==> src/rtl/mem_port_arbiter.sv <==
// Two-requester round-robin arbiter in front of a single-port word memory.
// One transaction in flight; reads wait a fixed RD_LAT, misaligned accesses never reach memory.
module mem_port_arbiter #(
  parameter int AW     = 32,
  parameter int DW     = 32,
  parameter int RD_LAT = 2
) (
  input  logic          clk,
  input  logic          rst,
  input  logic          m0_req,
  input  logic          m0_we,
  input  logic [AW-1:0] m0_adr,
  input  logic [DW-1:0] m0_wdata,
  output logic          m0_ack,
  output logic          m0_err,
  output logic [DW-1:0] m0_rdata,
  input  logic          m1_req,
  input  logic          m1_we,
  input  logic [AW-1:0] m1_adr,
  input  logic [DW-1:0] m1_wdata,
  output logic          m1_ack,
  output logic          m1_err,
  output logic [DW-1:0] m1_rdata,
  output logic          mem_en,
  output logic          mem_we,
  output logic [AW-1:0] mem_adr,
  output logic [DW-1:0] mem_wdata,
  input  logic [DW-1:0] mem_rdata,
  output logic          owner,
  output logic          busy
);

  typedef enum logic [1:0] {
    S_IDLE   = 2'd0,
    S_ACCESS = 2'd1,
    S_WAIT   = 2'd2,
    S_RESP   = 2'd3
  } state_t;

  localparam logic [2:0] CNT_LOAD = 3'(RD_LAT - 1);

  state_t          state_r, state_s;
  logic            grant_s, sel_s, mis_s;
  logic            sel_we_s;
  logic [AW-1:0]   sel_adr_s;
  logic [DW-1:0]   sel_wdata_s;
  logic            resp_owner_s, resp_err_s;
  logic            last_owner_r, owner_r, mis_r, busy_r;
  logic [2:0]      cnt_r;
  logic            m0_ack_r, m0_err_r, m1_ack_r, m1_err_r;
  logic [DW-1:0]   m0_rdata_r, m1_rdata_r;
  logic            mem_en_r, mem_we_r;
  logic [AW-1:0]   mem_adr_r;
  logic [DW-1:0]   mem_wdata_r;

  // Requester selection, next state, and the owner/err that a RESP entered this cycle reports
  always_comb begin
    state_s = state_r;
    grant_s = 1'b0;
    if (m0_req && m1_req) begin
      sel_s = ~last_owner_r;
    end else if (m1_req) begin
      sel_s = 1'b1;
    end else begin
      sel_s = 1'b0;
    end
    sel_we_s    = sel_s ? m1_we    : m0_we;
    sel_adr_s   = sel_s ? m1_adr   : m0_adr;
    sel_wdata_s = sel_s ? m1_wdata : m0_wdata;
    mis_s       = (sel_adr_s[1:0] != 2'b00);

    case (state_r)
      S_IDLE: begin
        if (m0_req || m1_req) begin
          grant_s = 1'b1;
          state_s = mis_s ? S_RESP : S_ACCESS;
        end else begin
          state_s = S_IDLE;
        end
      end
      S_ACCESS: state_s = mem_we_r ? S_RESP : S_WAIT;
      S_WAIT: begin
        if (cnt_r == 3'd0) begin
          state_s = S_RESP;
        end else begin
          state_s = S_WAIT;
        end
      end
      S_RESP:  state_s = S_IDLE;
      default: state_s = S_IDLE;
    endcase

    resp_owner_s = grant_s ? sel_s : owner_r;
    resp_err_s   = grant_s ? mis_s : mis_r;
  end

  // State, latched request, and every output register (outputs track the state being entered)
  always_ff @(posedge clk) begin
    if (!rst) begin
      state_r      <= S_IDLE;
      last_owner_r <= 1'b1;
      owner_r      <= 1'b0;
      mis_r        <= 1'b0;
      busy_r       <= 1'b0;
      cnt_r        <= 3'd0;
      m0_ack_r     <= 1'b0;
      m0_err_r     <= 1'b0;
      m1_ack_r     <= 1'b0;
      m1_err_r     <= 1'b0;
      m0_rdata_r   <= '0;
      m1_rdata_r   <= '0;
      mem_en_r     <= 1'b0;
      mem_we_r     <= 1'b0;
      mem_adr_r    <= '0;
      mem_wdata_r  <= '0;
    end else begin
      state_r <= state_s;
      if (grant_s) begin
        owner_r      <= sel_s;
        last_owner_r <= sel_s;
        mis_r        <= mis_s;
      end
      // Memory-side fields only move for accesses that actually reach memory
      if (grant_s && !mis_s) begin
        mem_we_r    <= sel_we_s;
        mem_adr_r   <= sel_adr_s;
        mem_wdata_r <= sel_wdata_s;
      end
      mem_en_r <= (state_s == S_ACCESS);
      if ((state_r == S_ACCESS) && (state_s == S_WAIT)) begin
        cnt_r <= CNT_LOAD;
      end else if ((state_r == S_WAIT) && (cnt_r != 3'd0)) begin
        cnt_r <= cnt_r - 3'd1;
      end
      if ((state_r == S_WAIT) && (cnt_r == 3'd0)) begin
        if (owner_r) begin
          m1_rdata_r <= mem_rdata;
        end else begin
          m0_rdata_r <= mem_rdata;
        end
      end
      m0_ack_r <= (state_s == S_RESP) && !resp_owner_s;
      m1_ack_r <= (state_s == S_RESP) &&  resp_owner_s;
      m0_err_r <= (state_s == S_RESP) && !resp_owner_s && resp_err_s;
      m1_err_r <= (state_s == S_RESP) &&  resp_owner_s && resp_err_s;
      busy_r   <= (state_s != S_IDLE);
    end
  end

  assign m0_ack    = m0_ack_r;
  assign m0_err    = m0_err_r;
  assign m0_rdata  = m0_rdata_r;
  assign m1_ack    = m1_ack_r;
  assign m1_err    = m1_err_r;
  assign m1_rdata  = m1_rdata_r;
  assign mem_en    = mem_en_r;
  assign mem_we    = mem_we_r;
  assign mem_adr   = mem_adr_r;
  assign mem_wdata = mem_wdata_r;
  assign owner     = owner_r;
  assign busy      = busy_r;

endmodule

==> config.mk <==
export PLATFORM = asap7
export DESIGN_NAME = mem_port_arbiter
export DESIGN_NICKNAME = d
export VERILOG_FILES = /design/src/rtl/mem_port_arbiter.sv
export SDC_FILE = /design/constraint.sdc
export NUM_CORES = 1
export LEC_CHECK = 0
export ABC_AREA = 1
export BUFFER_PORTS_ARGS = -buffer_cell BUFx2_ASAP7_75t_R
export CAP_MARGIN = 30
export CORE_AREA = 1 1 15.5 17.2
export CORNER = TC
export CTS_CLUSTER_DIAMETER = 50
export DETAILED_ROUTE_END_ITERATION = 12
export DIE_AREA = 0 0 16.5 18.2
export PLACE_DENSITY = 0.87
export SLEW_MARGIN = 20
export SYNTH_ARGS = -nofsm -noshare
export SYNTH_HDL_FRONTEND = slang
export SYNTH_SLANG_ARGS = --single-unit
==> constraint.sdc <==
# times in ps, capacitances in fF
create_clock -name clk -period 260 [get_ports clk]
set_input_delay 26 -clock clk [delete_from_list [all_inputs] [get_ports clk]]
set_output_delay 26 -clock clk [all_outputs]
set_load 2 [all_outputs]
Word level (Yosys, flattened, before mapping) --
Index checks and enable logic that the tools add are counted.
Word-level totals: register bits 143, input bits 166, output and inout bits 136, logic and storage cells 64
Operators by class: add/sub/neg operators 1, equal/unequal tests 6, mux-type cells 16, bitwise operators 3, reductions and logical operators 21
Operators by type and width (number):
- $mux W32 | 2
- $mux W1 | 11
- $logic_and A1 B1 Y1 | 9
- $eq A2 B2 Y1 const B | 4
- $pmux W2 S4 | 1
- $reduce_bool A2 Y1 | 3
- $eq A2 B1 Y1 const B | 2
- $mux W2 | 2
- $reduce_and A2 Y1 | 2
- $logic_not A3 Y1 | 1
- $not A1 Y1 | 3
- $reduce_bool A3 Y1 | 1
- $sub A3 B1 Y3 const B | 1
- $logic_not A1 Y1 | 2
- $logic_not A2 Y1 | 1
- $reduce_or A2 Y1 | 1
- $logic_or A1 B1 Y1 | 1

Logic depth before layout (Yosys ltp) --
Gate-level depths: netlist of run 1.
depth after elaboration 10, mapped depth 9, mapped depth without buffers 7

Worst setup path after synthesis of run 1 --
OpenSTA, ideal clock, no wires.
path kind register to register, start point reg state_r[0], end point reg m0_rdata_r[10], in the netlist m0_rdata[10], setup time 18.0 ps, data arrival time 247.9 ps, required time 242.0 ps, setup slack -5.9 ps, stages on the path, launching flop included 8, path buffers 1, clock period less this slack 265.9 ps, cells stage by stage DFFHQNx1 > INVx1 > NOR2x1 > NAND2x1 > NOR2x2 > BUFx2 > AOI21x1 > OA21x2
On the way: cells in the longest elaborated chain, start to end 3
Ends and longest elaborated chain:
- start, declared | RTL line 42 | state_t state_r, state_s;
- start signal, assigned | RTL line 117 | state_r <= state_s;
- $eq A2 B2 Y1 | RTL line 135 | if ((state_r == S_WAIT) && (cnt_r == 3'd0)) begin
- $logic_and A1 B1 Y1 | RTL line 135
- $reduce_and A2 Y1 (no line)
- end signal, assigned | RTL line 139 | m0_rdata_r <= mem_rdata;
- end, declared | RTL line 51 | logic [DW-1:0] m0_rdata_r, m1_rdata_r;
No other way between the ends. A chain may end at the register's enable or synchronous reset.

Worst setup path after layout of run 1 --
start point reg last_owner_r, end point reg mem_adr_r[12], in the netlist mem_adr[12]
On the way: cells in the longest elaborated chain, start to end 6
Ends and longest elaborated chain:
- start, declared | RTL line 48 | logic last_owner_r, owner_r, mis_r, busy_r;
- start signal, assigned | RTL line 120 | last_owner_r <= sel_s;
- $not A1 Y1 (*) | RTL line 61 | sel_s = ~last_owner_r;
- $mux W1 (*) | RTL line 60 | if (m0_req && m1_req) begin
- $mux W32 (*) | RTL line 68 | sel_adr_s = sel_s ? m1_adr : m0_adr;
- $reduce_bool A2 Y1 | RTL line 70 | mis_s = (sel_adr_s[1:0] != 2'b00);
- $logic_not A1 Y1 | RTL line 124 | if (grant_s && !mis_s) begin
- $logic_and A1 B1 Y1 | RTL line 124
- end signal, assigned | RTL line 126 | mem_adr_r <= sel_adr_s;
- end, declared | RTL line 53 | logic [AW-1:0] mem_adr_r;
Mark *: on every way between the ends. The rest lies on a longest branch, timed or not.

==> results of run 1 <==
logic make-up after synthesis:
family | Yosys count | synth area share [%]
compound gates | 300 | 31.5
buf+inv | 236 | 11.8
flops | 143 | 39.9
simple gates | 194 | 16.8
cells in the mapped netlist (all sizes together):
cell type,instances
AND2,97
AOI21,131
BUF,56
AND3,4
NAND2,43
DFFHQN,143
OR2,2
AO21,36
NOR2,43
INV,180
NOR3,4
OA21,66
OR3,1
OA211,1
OAI21,66
tightest hold or removal path, delay by kind of cell:
kind                   cells  cell delay (ps)
buffers and inverters      2               32
AOI/OAI and AO/OA          2               30
and+or+nand+nor            1               11
metrics by stage:
stage | total power, W | hold slack [ps] | setup TNS [ps] | instance area [um^2] | setup WS, ps
2_1_floorplan | 0.00130 | 51.4 | 0 | 105 | 0.00652
3_3_place_gp | 0.00146 | 62.9 | -15.8 | 129 | -7.90
3_5_place_dp | 0.00147 | 63.5 | -23.4 | 129 | -11.8
4_1_cts | 0.00228 | 0.0695 | 0 | 152 | 3.41
5_1_grt | 0.00236 | -1.32 | -28.4 | 153 | -6.02
6_report | 0.00230 | 1.71 | 0 | 153 | 1.51
power by group through the flow:
| stage | clock, W | sequential [W] | combinational [W] |
|---|---|---|---|
| 3_5_place_dp | 0 | 0.000835 | 0.000634 |
| 5_1_grt | 0.000779 | 0.000815 | 0.000762 |
| 2_1_floorplan | 0 | 0.000833 | 0.000465 |
| 3_3_place_gp | 0 | 0.000834 | 0.000628 |
| 6_report | 0.000753 | 0.000813 | 0.000729 |
| 4_1_cts | 0.000759 | 0.000813 | 0.000709 |
cell type report:
| cell class | count | area [um^2] | area share [%] |
|---|---|---|---|
| inverter | 180 | 7.95 | 5.19 |
| timing repair buffer | 566 | 43.2 | 28.2 |
| multi-input combinational | 494 | 50.6 | 33.0 |
| sequential | 143 | 41.7 | 27.2 |
| clock buffer | 25 | 5.67 | 3.70 |
| clock inverter | 7 | 0.642 | 0.419 |
| tap | 118 | 3.44 | 2.25 |
metal layers:
layer	vias up	share of wire [%]	GRT usage [%]
M7	-	0	0
M6	0	0	0
M5	0	4.5	3.26
M4	141	17	7.53
M3	673	47	21.7
M2	4735	32	22.4
M1	3762	-	-
worst min-delay path by stage:
stage | startpoint | to | slack (ps) | depth (start not counted)
floorplan | mem_rdata[16] | m0_rdata[16]$_SDFFE_PN0P_ | 51 | 3
finish | m1_wdata[23] | mem_wdata[23]$_SDFFE_PN0P_ | 2 | 5
global placement | mem_wdata[18]$_SDFFE_PN0P_ | mem_wdata[18]$_SDFFE_PN0P_ | 63 | 3
global route | mem_rdata[16] | m1_rdata[16]$_SDFFE_PN0P_ | -1 | 5
CTS | m0_wdata[23] | mem_wdata[23]$_SDFFE_PN0P_ | 0.07 | 5
detailed placement | mem_adr[31]$_SDFFE_PN0P_ | mem_adr[31]$_SDFFE_PN0P_ | 63 | 3
state kept, by name, indices dropped and copies added, names as in the netlist, 2 cells and up:
signal	count
mem_adr	32
cnt_r	3
state_r	2
mem_wdata	32
m0_rdata	32
m1_rdata	32
repair_timing:
| action | 4_1_cts | 5_1_grt |
|---|---|---|
| hold endpoints to repair | 130 | 19 |
| setup endpoints to repair | 2 | 56 |
| setup buffers | 1 | 2 |
| pin swaps | 0 | 2 |
| resized for setup | 3 | 8 |
| hold buffers | 223 | 15 |
==> flow_summary.toml, run 1 <==
[status]
run_status = "completed"

[clock_tree]
root_buffer_cell = "BUFx4_ASAP7_75t_R"
clock_sinks = 143
clock_path_buffers = 2
h-tree-depth = 4
clk_latency_ps = 84
cts_tree = "built"
cts_made_buffers = 17
cts.clk_slew.worst_paths_ps = 16

[placement]
numPlacedInstances = 1260
post-dp-hpwl_mm = 1.77
routabilityCongestion = 0.564
io_buffer_count = 301

[drt]
route.vias.total = 9311
drtPass1Iterations = 4
wl_m3_mm = 1.32
route.detailed.wl_per_inst_um = 1.84
drt_iter0_drc = 147
m4WireLength_um = 476
drcViolationCount = 0
wl_m2_um = 888
total_wire_length_mm = 2.82
avgViaCountPerCell = 6.07
drt.antenna.violating_nets = 0

[critical_path]
cp_slowest_stage_delay_ps = 60
start_kind = "flip-flop"
timing.critical_path.slowest_stage_cell = "DFFHQNx1_ASAP7_75t_R"
cp_max_fo = 46
worstSetupStartpoint = "last_owner_r$_SDFFE_PN1P_"
cp.arrival_ps = 328
setup.worst_path.end = "mem_adr[12]$_SDFFE_PN0P_"
worstSetupPathDepth = 7
crit_family = "simple AND/OR/NAND/NOR gates"
critPathBufInv = 2
worstReg2RegEnd = "mem_adr[12]$_SDFFE_PN0P_"
type_of_element_capturing_the_critical_path = "flip-flop"
rr_startpoint = "last_owner_r$_SDFFE_PN1P_"
cp.required_ps = 330
worstRegToRegCells = 7
rrSetupSlack_ps = 2
critPathMostFrequentCell = "AND2x2_ASAP7_75t_R"
critical_path_class = "flip-flop to flip-flop"
path_cells = "OAI21x1 > BUFx10 > AND2x2 > AOI21x1 > BUFx2 > AND2x2 > NOR2x1"

[global_routing]
pin_count_of_the_biggest_net_entering_global_routing = 65
grt.overflow.total = 0
number_of_global_route_vias_before_repair = 9029
grt.total_usage_pct = 11.1
grt_first_pass_wirelength_mm = 4.29

[floorplan]
die_area_um2 = 300
pin_count = 302
design.core.area_um2 = 231
initial_core_util_pct = 45.4
dieHeight_um = 18.2
floorplan.die.width_um = 16.5
placementRows = 59

[logic_synthesis]
post_synthesis_sequential_area_ratio_pct = 39.9
yosysTopAreaCell = "DFFHQNx1_ASAP7_75t_R"
yosys.cell_types.count = 22
yosys_register_bits = 143
post_synth_instance_area_um2 = 105
syn-num-nets = 1039
syn-mean-instance-area_um2 = 0.120
netlist.area_leader.share_pct = 39.9
synth_instances = 873
synth.area.top_cells = "DFFHQNx1_ASAP7_75t_R 40%, AOI21x1_ASAP7_75t_R 15%, AND2x2_ASAP7_75t_R 8.1%, INVx1_ASAP7_75t_R 7.5%, OAI21x1_ASAP7_75t_R 7.4%"
synth.yosys.warnings = 1

[power]
total_switching_power_w = 0.000700
pwr-share-comb_pct = 31.8
power_per_cell_area_mw_per_mm2 = 15000
power.share.sequential_pct = 35.4
power.ir.vdd_worst_mv = 6.43
cellLeakagePower_nw = 144
power.clock.fraction_pct = 32.8
swShare_pct = 30.5
internal_power_w = 0.00160

[sta]
slew_viol_final = 0
worst_slew_margin_rel_pct = 68.3
hold_viol_final = 0
worstMarginPinSlew_ps = 101
rsz0062_at_grt = "yes"
max_freq_ghz = 3.87
finalWorstPathRequiredPeriod_ps = 258
final_min_period_over_clock_period_pct = 99.4
setup_violations = 0
fin_worst_skew_ps = 5.64

[cells_and_area]
area_growth_pct = 46.4
mostFrequentLayoutCell = "BUFx2_ASAP7_75t_R"
drive_above_1_share_pct = 54.6
layout.nets = 1568
final_cells = 1533
layout_utilization_pct = 66.4
mostFrequentLayoutCells = "541 x BUFx2_ASAP7_75t_R, 177 x INVx1_ASAP7_75t_R, 143 x DFFHQNx1_ASAP7_75t_R"
fillers = 974
num_antenna_cells = 0

[min_path]
hold_path_class = "input pin to flip-flop"

[run]
total_of_max_cap_violations = 0
(Power assumes the default switching activity.)
==> run 2: changes to the inputs <==
- CORE_AREA: 1 1 15.5 17.2 -> 1 1 14.8 16.4
- DIE_AREA: 0 0 16.5 18.2 -> 0 0 15.8 17.4
- PLACE_DENSITY: 0.87 -> 0.91
- clock period: 260 -> 270 ps (I/O delays scaled with it)
==> run 2 against run 1 <==
- fmax decreased by 3.7%
- final area decreased by 1.3%
- first-iteration DRC count increased by 4.8%
- sequential cell count unchanged
- critical path depth unchanged
- cell count decreased by 2.2%
- via count increased by 1.0%
- worst hold slack improved by 1.1 ps
- combinational power decreased by 4.3%
- register-to-register slack about the same
- die area decreased by 8.5%
- core utilization increased by 6.2 points
- largest cell class unchanged
- highest routed layer unchanged
==> flow_summary.toml, run 2 (synthesis results as in run 1) <==
[clock_tree]
cts_made_buffers = 17
clock_path_buffers = 2
h-tree-depth = 4
root_buffer_cell = "BUFx4_ASAP7_75t_R"
cts_tree = "built"
clk_latency_ps = 82
cts.clk_slew.worst_paths_ps = 16
clock_sinks = 143

[drt]
route.detailed.wl_per_inst_um = 1.89
wl_m3_mm = 1.37
total_wire_length_mm = 2.84
drcViolationCount = 0
wl_m2_um = 878
route.vias.total = 9408
avgViaCountPerCell = 6.28
drt.antenna.violating_nets = 0
m4WireLength_um = 456
drtPass1Iterations = 4
drt_iter0_drc = 154

[floorplan]
floorplan.die.width_um = 15.8
placementRows = 56
pin_count = 302
dieHeight_um = 17.4
initial_core_util_pct = 50.2
design.core.area_um2 = 208
die_area_um2 = 275

[global_routing]
grt.total_usage_pct = 12.6
pin_count_of_the_biggest_net_entering_global_routing = 65
grt_first_pass_wirelength_mm = 4.47
number_of_global_route_vias_before_repair = 9215
grt.overflow.total = 0

[critical_path]
cp.arrival_ps = 333
start_kind = "flip-flop"
critical_path_class = "flip-flop to flip-flop"
type_of_element_capturing_the_critical_path = "flip-flop"
cp_max_fo = 57
cp.required_ps = 334

[cells_and_area]
drive_above_1_share_pct = 53.7
mostFrequentLayoutCells = "512 x BUFx2_ASAP7_75t_R, 177 x INVx1_ASAP7_75t_R, 143 x DFFHQNx1_ASAP7_75t_R"
final_cells = 1499
num_antenna_cells = 0
layout.nets = 1540
layout_utilization_pct = 72.6
mostFrequentLayoutCell = "BUFx2_ASAP7_75t_R"
fillers = 804
area_growth_pct = 44.5

[placement]
post-dp-hpwl_mm = 1.82
io_buffer_count = 301
routabilityCongestion = 0.584
numPlacedInstances = 1255

[sta]
hold_viol_final = 0
rsz0062_at_grt = "yes"
fin_worst_skew_ps = 4.67
final_min_period_over_clock_period_pct = 99.4
final.hold.worst_slack_ps = 2.79
worst_slew_margin_rel_pct = 59.0
setup_violations = 0
slew_viol_final = 0
max_freq_ghz = 3.72
finalWorstPathRequiredPeriod_ps = 268
worstMarginPinSlew_ps = 131

[power]
power_per_cell_area_mw_per_mm2 = 14600
cellLeakagePower_nw = 141
power.ir.vdd_worst_mv = 7.45

[status]
run_status = "completed"

[min_path]
hold_path_class = "input pin to flip-flop"

[run]
total_of_max_cap_violations = 0
[run 2: cell types whose count changed in the layout (fill, tap and decap cells not counted)]
cell	before	now
BUFx16f_ASAP7_75t_R	0	1
INVx6_ASAP7_75t_R	1	2
BUFx6f_ASAP7_75t_R	12	9
BUFx12f_ASAP7_75t_R	3	0
BUFx3_ASAP7_75t_R	9	14
BUFx12_ASAP7_75t_R	1	0
CKINVDCx5p33_ASAP7_75t_R	0	3
BUFx4f_ASAP7_75t_R	1	2
BUFx2_ASAP7_75t_R	541	512
INVx3_ASAP7_75t_R	3	0
[run 2: metal layers]
| metal | global-route usage, % | vias up | part of all wire (%) |
|---|---|---|---|
| M2 | 24.7 | 4828 | 31 |
| M7 | 0 | - | 0 |
| M3 | 25.4 | 718 | 48 |
| M5 | 4.25 | 0 | 4.8 |
| M1 | - | 3706 | - |
| M4 | 7.51 | 156 | 16 |
| M6 | 0 | 0 | 0 |
[run 2: cell type report]
class                   instances  area (um^2)  area share, %
flip-flops and latches        143         41.7           27.6
well taps                     112         3.27           2.16
inverters                     180         7.95           5.26
repair buffers                538         40.7           26.9
multi-input cells             494         50.6           33.5
clock inverters                 8         1.50          0.994
clock buffers                  24         5.42           3.59
[run 2: timing repair]
action,CTS,global route
gates resized for setup,2,7
setup buffers,0,2
hold endpoints to repair,127,9
hold buffers,203,7
setup endpoints to repair,2,59
pin swaps,0,3
[run 2: through the flow]
step | cell area, um^2 | power, W | setup slack (ps) | setup TNS, ps
after detailed placement | 128 | 0.00141 | -6.00 | -12.0
after global routing | 151 | 0.00226 | -5.21 | -52.1
after global placement | 128 | 0.00141 | 2.32 | 0
final | 151 | 0.00220 | 1.54 | 0
after CTS | 150 | 0.00219 | 3.38 | 0
after floorplan | 105 | 0.00125 | 4.08 | 0
[run 2: final timing paths]
check / slack [ps] / depth (start not counted) / start / endpoint
hold reg to reg: 63 / 3 / mem_wdata[10]$_SDFFE_PN0P_ / mem_wdata[10]$_SDFFE_PN0P_
hold / removal: 3 / 5 / mem_rdata[11] / m0_rdata[11]$_SDFFE_PN0P_
setup / recovery: 2 / 7 / last_owner_r$_SDFFE_PN1P_ / mem_wdata[26]$_SDFFE_PN0P_
setup reg to reg: 2 / 7 / last_owner_r$_SDFFE_PN1P_ / mem_wdata[26]$_SDFFE_PN0P_
[run 2: critical path, stage by stage, from the launching register on]
cell and delay (ps):
DFFHQNx1_ASAP7_75t_R 61, OAI21x1_ASAP7_75t_R 33, BUFx10_ASAP7_75t_R 39, AND2x2_ASAP7_75t_R 35, AO21x1_ASAP7_75t_R 16, BUFx2_ASAP7_75t_R 19, NAND2x1_ASAP7_75t_R 9, AOI21x1_ASAP7_75t_R 14
[run 2: report_power, final]
part | switching (W) | internal (W) | total, W
logic | 0.000382 | 0.000316 | 0.000698
registers | 0.0000243 | 0.000758 | 0.000783
clock network | 0.000280 | 0.000443 | 0.000723
==> run 3: changes to the inputs <==
- PLACE_DENSITY: 0.91 -> 0.81
==> run 3 against run 2 <==
- the run now ends with negative setup slack unresolved
- worst hold slack worse by 1.1 ps
- via count shrank 2.1%
- fmax decreased by 4.3%
- sequential cell count unchanged
- total power is 5.4% lower
- sequential power about the same
- cell count about the same
- first-iteration DRC count fell by 31%
- critical path type unchanged
- largest cell class unchanged
==> flow_summary.toml, run 3 (synthesis results as in run 1) <==
[status]
run_status = "complete, but fails checks"
failing_checks = "negative setup slack"

[sta]
worstMarginPinSlew_ps = 159
max_freq_ghz = 3.56
final.hold.worst_slack_ps = 1.67
postLayoutSetupSlackWorst_ps = -10.6
totalNegativeSetupSlack_ps = -30.7
finalWorstPathRequiredPeriod_ps = 281
setup_violations = 4
slew_viol_final = 0
final_min_period_over_clock_period_pct = 104
worst_slew_margin_rel_pct = 50.2
hold_viol_final = 0
fin_worst_skew_ps = 4.75

[run]
total_of_max_cap_violations = 0

[floorplan]
placementRows = 56
pin_count = 302
floorplan.die.width_um = 15.8
dieHeight_um = 17.4
initial_core_util_pct = 50.2
design.core.area_um2 = 208
die_area_um2 = 275

[global_routing]
grt-busiest-layer = "M3"
number_of_global_route_vias_before_repair = 8990
globalRoutem2Util_pct = 23.1
grt_first_pass_wirelength_mm = 4.29
pin_count_of_the_biggest_net_entering_global_routing = 65
grt.total_usage_pct = 12.1
m3_usage_pct = 24.6
grt.overflow.total = 0
m4_track_usage_gr_pct = 7.16

[clock_tree]
root_buffer_cell = "BUFx4_ASAP7_75t_R"
cts_made_buffers = 17
clk_latency_ps = 83
cts.clk_slew.worst_paths_ps = 16
cts_tree = "built"
postCtsSetupRepairBufs = 0
clock_sinks = 143
h-tree-depth = 4
clock_path_buffers = 2

[critical_path]
cp.required_ps = 337
critical_path_class = "flip-flop to flip-flop"
start_kind = "flip-flop"
type_of_element_capturing_the_critical_path = "flip-flop"
cp.arrival_ps = 347
cp_max_fo = 64

[drt]
route.detailed.wl_per_inst_um = 1.81
total_wire_length_mm = 2.71
drt.antenna.violating_nets = 0
drcViolationCount = 0
avgViaCountPerCell = 6.14
drtPass1Iterations = 4
route.vias.total = 9215
drt_iter0_drc = 107

[power]
cellLeakagePower_nw = 139
power_per_cell_area_mw_per_mm2 = 13900
power.ir.vdd_worst_mv = 5.02

[cells_and_area]
area_growth_pct = 43.2
num_antenna_cells = 0
mostFrequentLayoutCells = "518 x BUFx2_ASAP7_75t_R, 178 x INVx1_ASAP7_75t_R, 143 x DFFHQNx1_ASAP7_75t_R"
mostFrequentLayoutCell = "BUFx2_ASAP7_75t_R"
drive_above_1_share_pct = 53.6
layout_utilization_pct = 71.9
layout.nets = 1541

[min_path]
hold_path_class = "input pin to flip-flop"

[placement]
io_buffer_count = 301
post-dp-hpwl_mm = 1.83
routabilityCongestion = 0.599
run 3: changes by cell type in the layout (fill, tap and decap cells not counted), sizes merged:
cell and delta:
INV +2, CKINVDC -1
run 3: per-layer routing:
layer  wire length, um  vias to the layer above
M7                   0                        -
M6                   0                        0
M5                 132                        0
M4                 399                      152
M3                1320                      663
M2                 853                     4692
M1                   -                     3708
run 3: repair_timing:
item,in CTS,in global routing
setup endpoints to repair,0,27
resized for setup,0,5
hold buffers,205,9
endpoints found under the hold margin,127,11
run 3: power breakdown:
part / switching [W] / internal [W]
logic: 0.000376 / 0.000308
clock network: 0.000262 / 0.000355
registers: 0.0000235 / 0.000759
run 3: worst paths after layout:
path | start | end | slack [ps] | cells after the start
max | last_owner_r$_SDFFE_PN1P_ | m0_ack$_SDFF_PN0_ | -11 | 7
max reg2reg | last_owner_r$_SDFFE_PN1P_ | m0_ack$_SDFF_PN0_ | -11 | 7
min | m0_wdata[0] | mem_wdata[0]$_SDFFE_PN0P_ | 2 | 5
min reg2reg | mem_wdata[14]$_SDFFE_PN0P_ | mem_wdata[14]$_SDFFE_PN0P_ | 63 | 3
run 3: final cells by class:
type	count	area [um^2]
Sequential cell	143	41.7
Fill cell	899	58.4
Clock buffer	23	4.43
Tap cell	112	3.27
Clock inverter	9	1.25
Multi-Input combinational cell	494	50.5
Timing Repair Buffer	539	40.7
Inverter	180	7.93
run 3: critical path: stages (launching register included):
cell,delay [ps]
DFFHQNx1_ASAP7_75t_R,62
INVx1_ASAP7_75t_R,17
AOI21x1_ASAP7_75t_R,15
BUFx8_ASAP7_75t_R,39
AND2x2_ASAP7_75t_R,49
AOI21x1_ASAP7_75t_R,16
INVx1_ASAP7_75t_R,19
NOR3x1_ASAP7_75t_R,17
run 3: per-stage QoR:
stage / instance area, um^2 / setup WS, ps / instances / total power [W]
floorplan: 105 / 4.08 / 873 / 0.00125
global placement: 128 / 13.0 / 1254 / 0.00141
detailed placement: 128 / 11.9 / 1254 / 0.00141
CTS: 149 / 10.0 / 1491 / 0.00208
global route: 150 / -13.4 / 1500 / 0.00214
finish: 150 / -10.6 / 1500 / 0.00208
